[src/rtl/tblink_rpc_pkt_arb.sv]
`default_nettype none
// ============================================================================
// Module   : tblink_rpc_pkt_arb
// Purpose  : Packet-level round-robin arbiter. Shares one 8-bit ready/valid
//            byte stream (the endpoint tipi input) among NUM_REQ sources. Each
//            packet is a length byte L followed by L payload bytes. The grant
//            is held from the length byte through the last payload byte, so
//            packets are never interleaved.
// Ports    : uclock     - clock
//            reset_n    - asynchronous active-low reset
//            req_dat    - requester bytes, requester i at [i*8+7:i*8]
//            req_valid  - per-requester valid
//            req_ready  - per-requester ready (only the owner's can be set)
//            out_dat    - arbitrated byte stream to the endpoint
//            out_valid  - output valid
//            out_ready  - output ready from the endpoint
//            grant      - one-hot current owner, 0 when idle
//            busy       - packet in progress
// Options  : TBLINK_RPC_PKT_ARB_SRCTAG_EN - when defined, a source tag byte
//            {zeros, owner index} is inserted after the length byte.
// Revision : 1.0 - initial release
// ============================================================================
module tblink_rpc_pkt_arb #(
  parameter  int NUM_REQ = 4,
  localparam int IDX_W   = $clog2(NUM_REQ)
) (
  input  logic                 uclock,
  input  logic                 reset_n,
  input  logic [NUM_REQ*8-1:0] req_dat,
  input  logic [NUM_REQ-1:0]   req_valid,
  output logic [NUM_REQ-1:0]   req_ready,
  output logic [7:0]           out_dat,
  output logic                 out_valid,
  input  logic                 out_ready,
  output logic [NUM_REQ-1:0]   grant,
  output logic                 busy
);

  typedef enum logic [1:0] {
    IDLE = 2'd0,
    HDR  = 2'd1,
    BODY = 2'd2,
    TAG  = 2'd3
  } state_e;

  state_e               state_q, state_d;
  logic [NUM_REQ-1:0]   grant_q, grant_d;
  logic [IDX_W-1:0]     last_q,  last_d;
  logic [7:0]           remaining_q, remaining_d;

  logic [IDX_W-1:0]     w_cand;
  logic [IDX_W-1:0]     w_sel;
  logic                 w_found;
  logic [NUM_REQ-1:0]   w_sel_oh;
  logic [7:0]           w_own_dat;
  logic                 w_own_valid;
  logic                 w_fire;

  // Round-robin pick: first valid requester scanning last+1, last+2, ...
  // The previous owner is visited last, giving it lowest priority.
  always_comb begin
    w_cand  = '0;
    w_sel   = '0;
    w_found = 1'b0;
    for (int k = 1; k <= NUM_REQ; k++) begin
      w_cand = IDX_W'((int'(last_q) + k) % NUM_REQ);
      if (!w_found && req_valid[w_cand]) begin
        w_sel   = w_cand;
        w_found = 1'b1;
      end
    end
    w_sel_oh = NUM_REQ'(1) << w_sel;
  end

  // Owner data/valid mux; grant is one-hot while a packet is in flight.
  always_comb begin
    w_own_dat   = '0;
    w_own_valid = 1'b0;
    for (int i = 0; i < NUM_REQ; i++) begin
      if (grant_q[i]) begin
        w_own_dat   = req_dat[i*8 +: 8];
        w_own_valid = req_valid[i];
      end
    end
  end

  always_ff @(posedge uclock or negedge reset_n) begin
    if (!reset_n) begin
      state_q     <= IDLE;
      grant_q     <= '0;
      last_q      <= IDX_W'(NUM_REQ - 1);
      remaining_q <= '0;
    end else begin
      state_q     <= state_d;
      grant_q     <= grant_d;
      last_q      <= last_d;
      remaining_q <= remaining_d;
    end
  end

  always_comb begin
    state_d     = state_q;
    grant_d     = grant_q;
    last_d      = last_q;
    remaining_d = remaining_q;
    out_dat     = '0;
    out_valid   = 1'b0;
    req_ready   = '0;
    w_fire      = 1'b0;

    case (state_q)
      IDLE: begin
        // One-cycle arbitration bubble; no data moves here.
        if (|req_valid) begin
          grant_d = w_sel_oh;
          last_d  = w_sel;
          state_d = HDR;
        end
      end

      HDR: begin
        out_dat   = w_own_dat;
        out_valid = w_own_valid;
        req_ready = grant_q & {NUM_REQ{out_ready}};
        w_fire    = w_own_valid & out_ready;
        if (w_fire) begin
          remaining_d = w_own_dat;
`ifdef TBLINK_RPC_PKT_ARB_SRCTAG_EN
          state_d = TAG;
`else
          if (w_own_dat == 8'd0) begin
            state_d = IDLE;
            grant_d = '0;
          end else begin
            state_d = BODY;
          end
`endif
        end
      end

`ifdef TBLINK_RPC_PKT_ARB_SRCTAG_EN
      TAG: begin
        // Arbiter-generated byte: no source is consumed.
        out_dat   = {{(8-IDX_W){1'b0}}, last_q};
        out_valid = 1'b1;
        if (out_ready) begin
          if (remaining_q != 8'd0) begin
            state_d = BODY;
          end else begin
            state_d = IDLE;
            grant_d = '0;
          end
        end
      end
`endif

      BODY: begin
        out_dat   = w_own_dat;
        out_valid = w_own_valid;
        req_ready = grant_q & {NUM_REQ{out_ready}};
        w_fire    = w_own_valid & out_ready;
        if (w_fire) begin
          // Saturate at zero; a zero count in BODY is treated as packet end.
          remaining_d = (remaining_q != 8'd0) ? (remaining_q - 8'd1) : 8'd0;
          if (remaining_q <= 8'd1) begin
            state_d = IDLE;
            grant_d = '0;
          end
        end
      end

      default: begin
        state_d = IDLE;
        grant_d = '0;
      end
    endcase
  end

  assign grant = grant_q;
  assign busy  = (state_q != IDLE);

endmodule
`default_nettype wire

[config.mk]
export PLATFORM = ihp-sg13g2
export DESIGN_NAME = tblink_rpc_pkt_arb
export DESIGN_NICKNAME = d
export VERILOG_FILES = /design/src/rtl/tblink_rpc_pkt_arb.sv
export SDC_FILE = /design/constraint.sdc
export NUM_CORES = 1
export LEC_CHECK = 0
export BUFFER_PORTS_ARGS = -buffer_cell sg13g2_buf_2
export CAP_MARGIN = 5
export CORE_MARGIN = 25
export CORE_UTILIZATION = 40
export CTS_BUF_LIST = sg13g2_buf_4
export DETAILED_ROUTE_END_ITERATION = 10
export MAX_ROUTING_LAYER = Metal4
export PLACE_DENSITY_LB_ADDON = 0.15
export REMOVE_ABC_BUFFERS = 1
export SYNTH_ARGS = -nofsm -noshare
export SYNTH_HDL_FRONTEND = slang
export SYNTH_SLANG_ARGS = --single-unit
[constraint.sdc]
create_clock -name uclock -period 2.6 [get_ports uclock]
set_clock_uncertainty 0.05 [all_clocks]
set_input_delay 0.65 -clock uclock [delete_from_list [all_inputs] [get_ports uclock]]
set_output_delay 0.65 -clock uclock [all_outputs]
set_load 0.005 [all_outputs]
==> results of run 1 <==
## state kept, by name (all words and copies together) (netlist names)
| signal | count |
|---|---|
| remaining_q | 8 |
| grant | 4 |
| last_q | 2 |
| state_q | 2 |
## area by class of cell
| type | count | area (µm²) |
|---|---|---|
| clock buffer | 5 | 72.6 |
| fill | 373 | 2860 |
| inverter | 25 | 136 |
| multi-input combinational | 166 | 1590 |
| sequential | 16 | 784 |
| timing repair buffer | 67 | 588 |
## cell families (layout without fill, tap and decap cells)
group           after synthesis  in the layout  synth area share (%)
flops                        16             16                  30.4
mux                           4              4                  2.81
compound gates               44             44                  17.2
simple gates                118            118                  41.5
buf+inv                      33             97                  8.09
## worst max-delay path, cell delays in order
cell	delay [ns]
buf_2	0.07
nand2_1	0.04
nand3_1	0.27
nand3_1	0.11
nor2_1	0.05
buf_2	0.08
## synthesized netlist by cell type, drive strengths merged, types with 2 or more instances
cell type  number  area share (%)
a21o            5             2.5
a21oi           7             2.5
a22oi          12             5.0
and2           11             3.9
buf             8             2.8
dfrbpq         16              30
inv            25             5.3
mux2            4             2.8
nand2          26             7.3
nand2b          7             2.5
nand3          13             4.6
nand3b         14             6.9
nand4           5             2.1
nor2           22             6.6
nor2b           6             2.3
nor3            6             2.1
nor4            2            0.84
o21ai          19             6.7
or2             4             1.4
## how the worst min path moves through the flow
stage                              start              to  slack (ns)
after global routing      remaining_q[3]  remaining_q[3]        0.30
after CTS                 remaining_q[2]  remaining_q[2]        0.28
after detailed placement  remaining_q[3]  remaining_q[3]        0.27
final                     remaining_q[3]  remaining_q[3]        0.28
after global placement    remaining_q[1]  remaining_q[1]        0.28
after floorplan           remaining_q[7]  remaining_q[7]        0.25
## power by group through the flow
stage	Clock, W	Sequential [W]	Combinational, W
2_1_floorplan	0	0.000570	0.000462
3_3_place_gp	0	0.000575	0.000756
3_5_place_dp	0	0.000575	0.000751
4_1_cts	0.000131	0.000572	0.000755
5_1_grt	0.000141	0.000587	0.000849
6_report	0.000127	0.000570	0.000753
## per-stage QoR
step	hold slack [ns]	std cells	setup WS, ns	instance area, µm²
after floorplan	0.247	207	0.836	2510
after global routing	0.303	279	0.569	3170
after detailed placement	0.274	274	0.604	3100
after CTS	0.285	279	0.646	3170
after global placement	0.276	274	0.674	3100
final	0.282	279	0.626	3170
## routing by layer
metal	vias up	global-route usage, %
Metal1	878	-
Metal2	721	13.9
Metal3	27	8.18
Metal4	0	0
Metal5	-	-
==> summary.md, run 1 <==
| Metric | Value |
|---|---|
| Status | finished, final reports clean |
| Area grow syn2layout | 22.8% |
| Fin Setup TNS | 0 ns |
| Hold Path Cell Cnt | 2 |
| DIE HEIGHT | 130 µm |
| Pwr Density | 458 nW/µm² |
| Comb power frac | 52.0% |
| DR DRC count | 0 |
| Synth warnings | 1 |
| Fmax | 507 MHz |
| DR top layer | Metal4 |
| Vias per inst | 5.83 |
| Worst reg2reg setup slack | 1.02 ns |
| Cells after synthesis | 215 |
| Max-slew headroom | 86.3% |
| Max Fanout on Critical Path | 8 |
| Req. time, crit path | 1.90 ns |
| # IOs | 57 |
| Fraction of layout cells with a size suffix above 1 | 23.3% |
| Total global routing track utilization | 7.44% |
| Nets | 320 |
| Synth Flop Type | dfrbpq_1 |
| Yosys reg bits | 16 |
| Clock Sinks | 16 |
| Worst setup path class | in -> out |
| Final Hold Vio Count | 0 |
| Slew @ Worst Pin | 0.343 ns |
| Most frequent cells in the layout | buf_2, nand2_1, inv_1, nor2_1, o21ai_1 |
| Pint | 0.000892 W |
| Resize count post-CTS | 0 |
| Max-fanout violation count | 0 |
| Tap Count | 0 |
| CTS Hold Bufs | 0 |
| Post-route ant nets | 0 |
| VDD IR-drop max | 0.00497 V |
| Number of global-route vias before repair | 1650 |
| Type of origin of the critical path | primary input |
| Hold Crit Class | reg -> reg |
| Clk pwr share | 8.7% |
| Clock Path Buffers | 2 |
| Metal4 wire len | 105 µm |
| Netlist cell types | 26 |
| DRT Pass-1 Iters | 4 |
| Commonest non-fill, non-tap cell in the layout | buf_2 |
| Sequential power share | 39.3% |
| Grt ovf | 0 |
| Setup crit end | out_valid |
| # diodes | 0 |
| Clock buffer count from CTS | 5 |
| Hpwl dp | 5720 µm |
| CP Launch Point | req_valid[1] |
| Port buffer count | 56 |
| Final setup vio count | 0 |
| Wire length of the first global-routing pass | 10500 µm |
| Reg-to-Reg Start | grant[3] |
| Layout Utilization | 52.6% |
| Pleak | 191 nW |
| 1st-iter DRT viols | 38 |
| NetSw | 0.000557 W |
| Reg-to-reg critical path endpoint | remaining_q[2] |
| GPL Wtd Cong | 0.614 |
| Drt total wl | 6690 µm |
| Avg Cell Area, Syn | 12.0 µm² |
| Metal2 wire length | 3820 µm |
| Via count | 1626 |
| Initial Util | 42.8% |
| Slew Limit Fails | 0 |
| Num rows | 20 |
| Max Cap Viol | 0 |
| Post-CTS Setup Bufs | 0 |
| Final period util | 75.9% |
| Detail Route Metal3 WL | 2760 µm |
| Clock latency on the worst-skew pair | 0.18 ns |
| Post-synthesis sequential area ratio | 30.4% |
| RSZ-0062 raised after global routing | no |
| Synth Cell Area | 2580 µm² |
| Worst reg-to-reg path cell count | 6 |
| Worst EP arrival | 1.27 ns |
| Crit end category | primary output |
| Sw Ratio | 38.4% |
| Final Power | 0.00145 W |
| Die area | 17000 µm² |
| CTS tree | done |
| Worst-path clk slew | 0.04 ns |
| Wire per inst | 24.0 µm |
| Post-route minimum period | 1.97 ns |
| Die X | 130 µm |
| Htree depth | 2 |
| Core Footprint | 6020 µm² |
| CTS Root Cell | buf_4 |
| Largest net degree at the start of global routing | 9 |
| Initial antenna violation count | 0 |
No activity file was read; power rests on OpenSTA's default activity.
==> run 2: changes to the inputs <==
--- a/config.mk
+++ b/config.mk
@@ -5,6 +5,7 @@
 export SDC_FILE = /design/constraint.sdc
 export NUM_CORES = 1
 export LEC_CHECK = 0
+export ABC_AREA = 1
 export BUFFER_PORTS_ARGS = -buffer_cell sg13g2_buf_2
 export CAP_MARGIN = 5
 export CORE_MARGIN = 25
==> constraint.sdc (replaced) <==
create_clock -name uclock -period 1.92 [get_ports uclock]
set_clock_uncertainty 0.05 [all_clocks]
set_input_delay 0.48 -clock uclock [delete_from_list [all_inputs] [get_ports uclock]]
set_output_delay 0.48 -clock uclock [all_outputs]
set_load 0.005 [all_outputs]
==> summary.md, run 2 <==
| Metric | Value |
|---|---|
| Status | finished, final reports clean (unchanged) |
| RSZ-0062 raised after global routing | no (unchanged) |
| Slew @ Worst Pin | 0.267 ns (was 0.343 ns) |
| Worst-path clk slew | 0.03 ns (was 0.04 ns) |
| Clock Sinks | 16 (unchanged) |
| Synth Cell Area | 2810 µm² (was 2580 µm²) |
| Die X | 134 µm (was 130 µm) |
| Hpwl dp | 5800 µm (was 5720 µm) |
| Max incr delay on CP | 0.28 ns (was 0.27 ns) |
| Clock latency on the worst-skew pair | 0.18 ns (about the same) |
| Post-route ant nets | 0 (unchanged) |
| Final period util | 88.2% |
| Vias per inst | 5.28 (was 5.83) |
| DR DRC count | 0 (unchanged) |
| CTS Hold Bufs | 0 (unchanged) |
| Crit path max-delay family | buffers and inverters (was simple AND/OR/NAND/NOR gates) |
| Beginning of the worst hold path | remaining_q[7] (was remaining_q[3]) |
| Via count | 1732 (was 1626) |
| Avg Cell Area, Syn | 10.7 µm² (was 12.0 µm²) |
| Final Hold Vio Count | 0 (unchanged) |
| Resize count post-CTS | 0 (unchanged) |
| Max-fanout violation count | 0 (unchanged) |
| Synth Flop Type | dfrbpq_1 (unchanged) |
| Fraction of layout cells with a size suffix above 1 | 22.3% (was 23.3%) |
| Max Cap Viol | 0 (unchanged) |
| Pwr Density | 621 nW/µm² (was 458 nW/µm²) |
| Nets | 369 (was 320) |
| Req. time, crit path | 1.39 ns (was 1.90 ns) |
| Fin Setup TNS | 0 ns (unchanged) |
| # diodes | 0 (unchanged) |
| DIE HEIGHT | 134 µm (was 130 µm) |
| Slew Limit Fails | 0 (unchanged) |
| Post-route minimum period | 1.69 ns |
| Max FFs per register | 8 (unchanged) |
| Hold Path Cell Cnt | 2 (unchanged) |
| Reg-to-reg critical path endpoint | grant[0] (was remaining_q[2]) |
| Reg-to-Reg Start | grant[1] (was grant[3]) |
| Yosys top cell area share | 27.9% (was 30.4%) |
| Total global routing track utilization | 7.30% (was 7.44%) |
| CTS tree | done (unchanged) |
| Worst EP arrival | 1.16 ns (was 1.27 ns) |
| Max-slew headroom | 89.4% (was 86.3%) |
| Most common cell in the netlist | nand2_1 (unchanged) |
| Yosys reg bits | 16 (unchanged) |
| Wire per inst | 20.7 µm (was 24.0 µm) |
| Die area | 17900 µm² (was 17000 µm²) |
| Wire length of the first global-routing pass | 10500 µm (about the same) |
| Critical-path cell list | buf_1 -> inv_1 -> nand3_1 -> nand2_1 -> a21oi_1 -> nor2_1 -> buf_2 (was buf_2 -> nand2_1 -> nand3_1 -> nand3_1 -> nor2_1 -> buf_2) |
| Reg with most FFs | remaining_q (unchanged) |
| Cells after synthesis | 262 (was 215) |
| Initial antenna violation count | 0 (unchanged) |
| Area grow syn2layout | 20.1% (was 22.8%) |
| Crit end category | primary output (unchanged) |
| Max Fanout on Critical Path | 8 (unchanged) |
| Worst path buffer plus inverter count | 3 (was 2) |
| Num rows | 21 (was 20) |
| Worst reg-to-reg path cell count | 12 (was 6) |
| Final setup vio count | 0 (unchanged) |
| Placed cell area | 3300 µm² (was 3100 µm²) |
| Grt ovf | 0 (unchanged) |
| Hold Crit Class | reg -> reg (unchanged) |
| DRT Pass-1 Iters | 4 (unchanged) |
| Worst reg2reg setup slack | 0.41 ns (was 1.02 ns) |
| Fmax | 590 MHz |
| Synth warnings | 1 (unchanged) |
| Number of global-route vias before repair | 1740 (was 1650) |
| CTS Root Cell | buf_4 (unchanged) |
| Htree depth | 2 (unchanged) |
| Most frequent cells in the layout | nand2_1, buf_2, nor2_1, inv_1, a21oi_1 (was buf_2, nand2_1, inv_1, nor2_1, o21ai_1) |
| Type of origin of the critical path | register (was primary input) |
| Worst setup path class | reg -> out (was in -> out) |
| Worst Hold End | remaining_q[7] (was remaining_q[3]) |
| # IOs | 57 (unchanged) |
| Post-CTS Setup Bufs | 0 (unchanged) |
| GPL Wtd Cong | 0.718 (was 0.614) |
| Clock buffer count from CTS | 5 (unchanged) |
| Largest net degree at the start of global routing | 9 (unchanged) |
| Synth top cells by count | nand2_1, nor2_1, inv_1 (was nand2_1, inv_1, nor2_1, o21ai_1, dfrbpq_1) |
| VDD IR-drop max | 0.00729 V (was 0.00497 V) |
| Synth area leader | dfrbpq_1 (unchanged) |
| 1st-iter DRT viols | 86 (was 38) |
| Tap Count | 0 (unchanged) |
| Netlist cell types | 25 (was 26) |
| Post-synthesis sequential area ratio | 27.9% (was 30.4%) |
| Drt total wl | 6790 µm (was 6690 µm) |
| Core Footprint | 6590 µm² (was 6020 µm²) |
| Critical path's slowest cell | dfrbpq_1 (was nand3_1) |
| Synth area leaders | dfrbpq_1, nand2_1, a21oi_1, nor2_1, inv_1 (was dfrbpq_1, nand2_1, nand3b_1, o21ai_1, nor2_1) |
| Pleak | 212 nW (was 191 nW) |
| Initial Util | 42.6% (was 42.8%) |
| Port buffer count | 56 (unchanged) |
| Clock Path Buffers | 2 (unchanged) |
| Commonest non-fill, non-tap cell in the layout | nand2_1 (was buf_2) |
| Post-route cell area | 3370 µm² (was 3170 µm²) |
[run 2: cell count changes after synthesis, sizes merged, moves of 4 or more]
cell    change
a21oi      +25
o21ai      -10
and2       -10
a21o        -5
inv        +11
a22oi       -7
nor2       +19
nand3b     -12
mux2        -4
nand2      +50
nand3       -6
xnor2       +4
[run 2: kinds of logic after synthesis]
kind of cell / synth area share (%)
xor+xnor: 3.10
flops: 27.9
compound gates: 15.4
buf+inv: 11.1
simple gates: 42.5
[run 2: power breakdown]
| part | internal (W) | switching, W |
|---|---|---|
| registers | 0.000654 | 0.0000974 |
| clock network | 0.0000952 | 0.0000729 |
| logic | 0.000471 | 0.000702 |
[run 2: worst max path at each step]
stage,from,to,slack [ns],depth (start not counted)
3_5_place_dp,req_valid[2],remaining_q[2],0.35,10
5_1_grt,grant[1],out_dat[1],0.07,7
3_3_place_gp,req_valid[2],remaining_q[2],0.37,10
2_1_floorplan,req_valid[2],out_valid,0.57,5
6_report,grant[1],out_dat[1],0.23,7
4_1_cts,grant[1],out_dat[1],0.20,7
[run 2: area by class of cell]
cell class              instances  area (µm²)
multi-input cells             203        1710
clock buffers                   5        72.6
fillers                       431        3220
repair buffers                 68         595
inverters                      36         207
flip-flops and latches         16         784
[run 2: tightest hold or removal path: stages (launching register included)]
cell	delay, ns
dfrbpq_1	0.18
o21ai_1	0.05
nand2_1	0.04
[run 2: stage by stage]
step | instances | hold slack, ns | util, % | total power (W) | setup WS, ns
2_1_floorplan | 255 | 0.217 | - | 0.00156 | 0.570
5_1_grt | 328 | 0.300 | 51.1 | 0.00231 | 0.0682
3_5_place_dp | 323 | 0.254 | 50.0 | 0.00193 | 0.348
3_3_place_gp | 323 | 0.241 | 50.0 | 0.00193 | 0.367
6_report | 328 | 0.255 | 51.1 | 0.00209 | 0.226
4_1_cts | 328 | 0.263 | 51.1 | 0.00211 | 0.198
[run 2: metal layers]
metal,track usage [%],vias to the layer above,wire (µm)
Metal5,-,-,0
Metal1,-,967,-
Metal3,8.35,22,3000
Metal4,0,0,89
Metal2,13.3,743,3700
==> run 3: changes to the inputs <==
--- a/config.mk
+++ b/config.mk
@@ -10,10 +10,10 @@
 export CAP_MARGIN = 5
 export CORE_MARGIN = 25
 export CORE_UTILIZATION = 40
-export CTS_BUF_LIST = sg13g2_buf_4
 export DETAILED_ROUTE_END_ITERATION = 10
 export MAX_ROUTING_LAYER = Metal4
 export PLACE_DENSITY_LB_ADDON = 0.15
+export RECOVER_POWER = 100
 export REMOVE_ABC_BUFFERS = 1
 export SYNTH_ARGS = -nofsm -noshare
 export SYNTH_HDL_FRONTEND = slang
==> summary.md, run 3 (synthesis gave the netlist of run 2 again) <==
| Metric | Value |
|---|---|
| Reg with most FFs | remaining_q (unchanged) |
| Grt ovf | 0 (unchanged) |
| Resize count post-CTS | 0 (unchanged) |
| Htree depth | 2 (unchanged) |
| Most frequent cells in the layout | nand2_1, nor2_1, buf_2, inv_1, a21oi_1 (was nand2_1, buf_2, nor2_1, inv_1, a21oi_1) |
| GRT busiest layer | Metal2 (unchanged) |
| GR Util Metal3 | 8.35% (unchanged) |
| # diodes | 0 (unchanged) |
| Clock latency on the worst-skew pair | 0.18 ns (about the same) |
| Hpwl dp | 5800 µm (unchanged) |
| Hold Crit Class | reg -> reg (unchanged) |
| GRT Metal4 Usage | 0% (unchanged) |
| Max-fanout violation count | 0 (unchanged) |
| Slew @ Worst Pin | 0.257 ns (was 0.267 ns) |
| Drt total wl | 6740 µm (was 6790 µm) |
| Via count | 1729 (was 1732) |
| Req. time, crit path | 1.39 ns (about the same) |
| Wire per inst | 20.6 µm (was 20.7 µm) |
| Nets | 369 (unchanged) |
| DIE HEIGHT | 134 µm (unchanged) |
| VDD IR-drop max | 0.00726 V (was 0.00729 V) |
| Initial antenna violation count | 0 (unchanged) |
| Num rows | 21 (unchanged) |
| Max Cap Viol | 0 (unchanged) |
| Layout Utilization | 50.3% (was 51.1%) |
| Worst-path clk slew | 0.03 ns (about the same) |
| CTS tree | done (unchanged) |
| Final setup vio count | 0 (unchanged) |
| Max-slew headroom | 89.8% (was 89.4%) |
| Max FFs per register | 8 (unchanged) |
| Clock Path Buffers | 2 (unchanged) |
| Port buffer count | 56 (unchanged) |
| CTS Root Cell | buf_4 (unchanged) |
| Clock buffer count from CTS | 5 (unchanged) |
| Wire length of the first global-routing pass | 10500 µm (unchanged) |
| Total global routing track utilization | 7.30% (unchanged) |
| DRT Pass-1 Iters | 4 (unchanged) |
| Type of origin of the critical path | register (unchanged) |
| Post-route minimum period | 1.68 ns (was 1.69 ns) |
| Vias per inst | 5.27 (was 5.28) |
| Largest net degree at the start of global routing | 9 (unchanged) |
| Number of global-route vias before repair | 1740 (unchanged) |
| Die area | 17900 µm² (unchanged) |
| Core Footprint | 6590 µm² (unchanged) |
| Fraction of layout cells with a size suffix above 1 | 15.2% (was 22.3%) |
| Area grow syn2layout | 18.3% (was 20.1%) |
| Fmax | 594 MHz (was 590 MHz) |
| Initial Util | 42.6% (unchanged) |
| Status | finished, final reports clean (unchanged) |
| Final period util | 87.7% (was 88.2%) |
| Pwr Density | 618 nW/µm² (was 621 nW/µm²) |
| # IOs | 57 (unchanged) |
| Commonest non-fill, non-tap cell in the layout | nand2_1 (unchanged) |
| GRT Metal2 Usage | 13.3% (unchanged) |
| Clock Sinks | 16 (unchanged) |
| Tap Count | 0 (unchanged) |
| Final Hold Vio Count | 0 (unchanged) |
| 1st-iter DRT viols | 82 (was 86) |
| Pleak | 212 nW (about the same) |
| RSZ-0062 raised after global routing | no (unchanged) |
| Max Fanout on Critical Path | 7 (was 8) |
| Fin Setup TNS | 0 ns (unchanged) |
| Worst setup path class | reg -> out (unchanged) |
| Post-route ant nets | 0 (unchanged) |
| Slew Limit Fails | 0 (unchanged) |
| CTS Hold Bufs | 0 (unchanged) |
| GPL Wtd Cong | 0.718 (unchanged) |
| Worst EP arrival | 1.15 ns (was 1.16 ns) |
| DR DRC count | 0 (unchanged) |
| Die X | 134 µm (unchanged) |
| Crit end category | primary output (unchanged) |
| Post-CTS Setup Bufs | 0 (unchanged) |
run 3: cell count changes in the layout (fill, tap and decap cells not counted), moves of 2 or more:
cell / change
nor2_2: -2
buf_1: +18
buf_2: -18
nor2_1: +2
run 3: area by class of cell:
class                      count  area (µm²)
clock buffer                   5        72.6
fill                         443        3270
sequential                    16         784
inverter                      36         205
multi-input combinational    203        1690
timing repair buffer          68         562
run 3: power breakdown:
part | internal, W | total, W | switching, W
sequential | 0.000654 | 0.000750 | 0.0000963
combinational | 0.000442 | 0.00113 | 0.000691
clock | 0.0000952 | 0.000168 | 0.0000726
total | 0.00119 | 0.00205 | 0.000860
run 3: worst paths after layout:
kind / startpoint / end / slack, ns / cells after the start
worst max-delay path: grant[2] / out_dat[4] / 0.24 / 6
worst min-delay path: remaining_q[7] / remaining_q[7] / 0.27 / 2
worst max register to register: grant[0] / remaining_q[2] / 0.34 / 11
worst min register to register: remaining_q[7] / remaining_q[7] / 0.27 / 2
max in group asynchronous: reset_n / remaining_q[7] / 1.12 / 2
min in group asynchronous: reset_n / state_q[1] / 0.68 / 2
run 3: worst max-delay path, cell delays in order (launching register included):
cell	delay, ns
dfrbpq_1	0.23
buf_1	0.17
buf_1	0.16
a21oi_1	0.08
a21oi_1	0.17
nor2_1	0.07
buf_1	0.09
run 3: per-stage QoR:
stage	total power, W	cells	hold WS, ns	worst slack, ns	area [µm²]
floorplan	0.00156	255	0.217	0.570	2700
finish	0.00205	328	0.265	0.237	3320
detailed placement	0.00193	323	0.254	0.348	3300
global route	0.00227	328	0.300	0.0610	3320
global placement	0.00193	323	0.241	0.367	3300
CTS	0.00211	328	0.263	0.198	3370
run 3: routing by layer:
layer,share of wire (%),vias to the layer above,routed length [µm]
Metal1,-,967,-
Metal2,54,741,3670
Metal3,44,21,2990
Metal4,1.2,0,79
Metal5,0,-,0
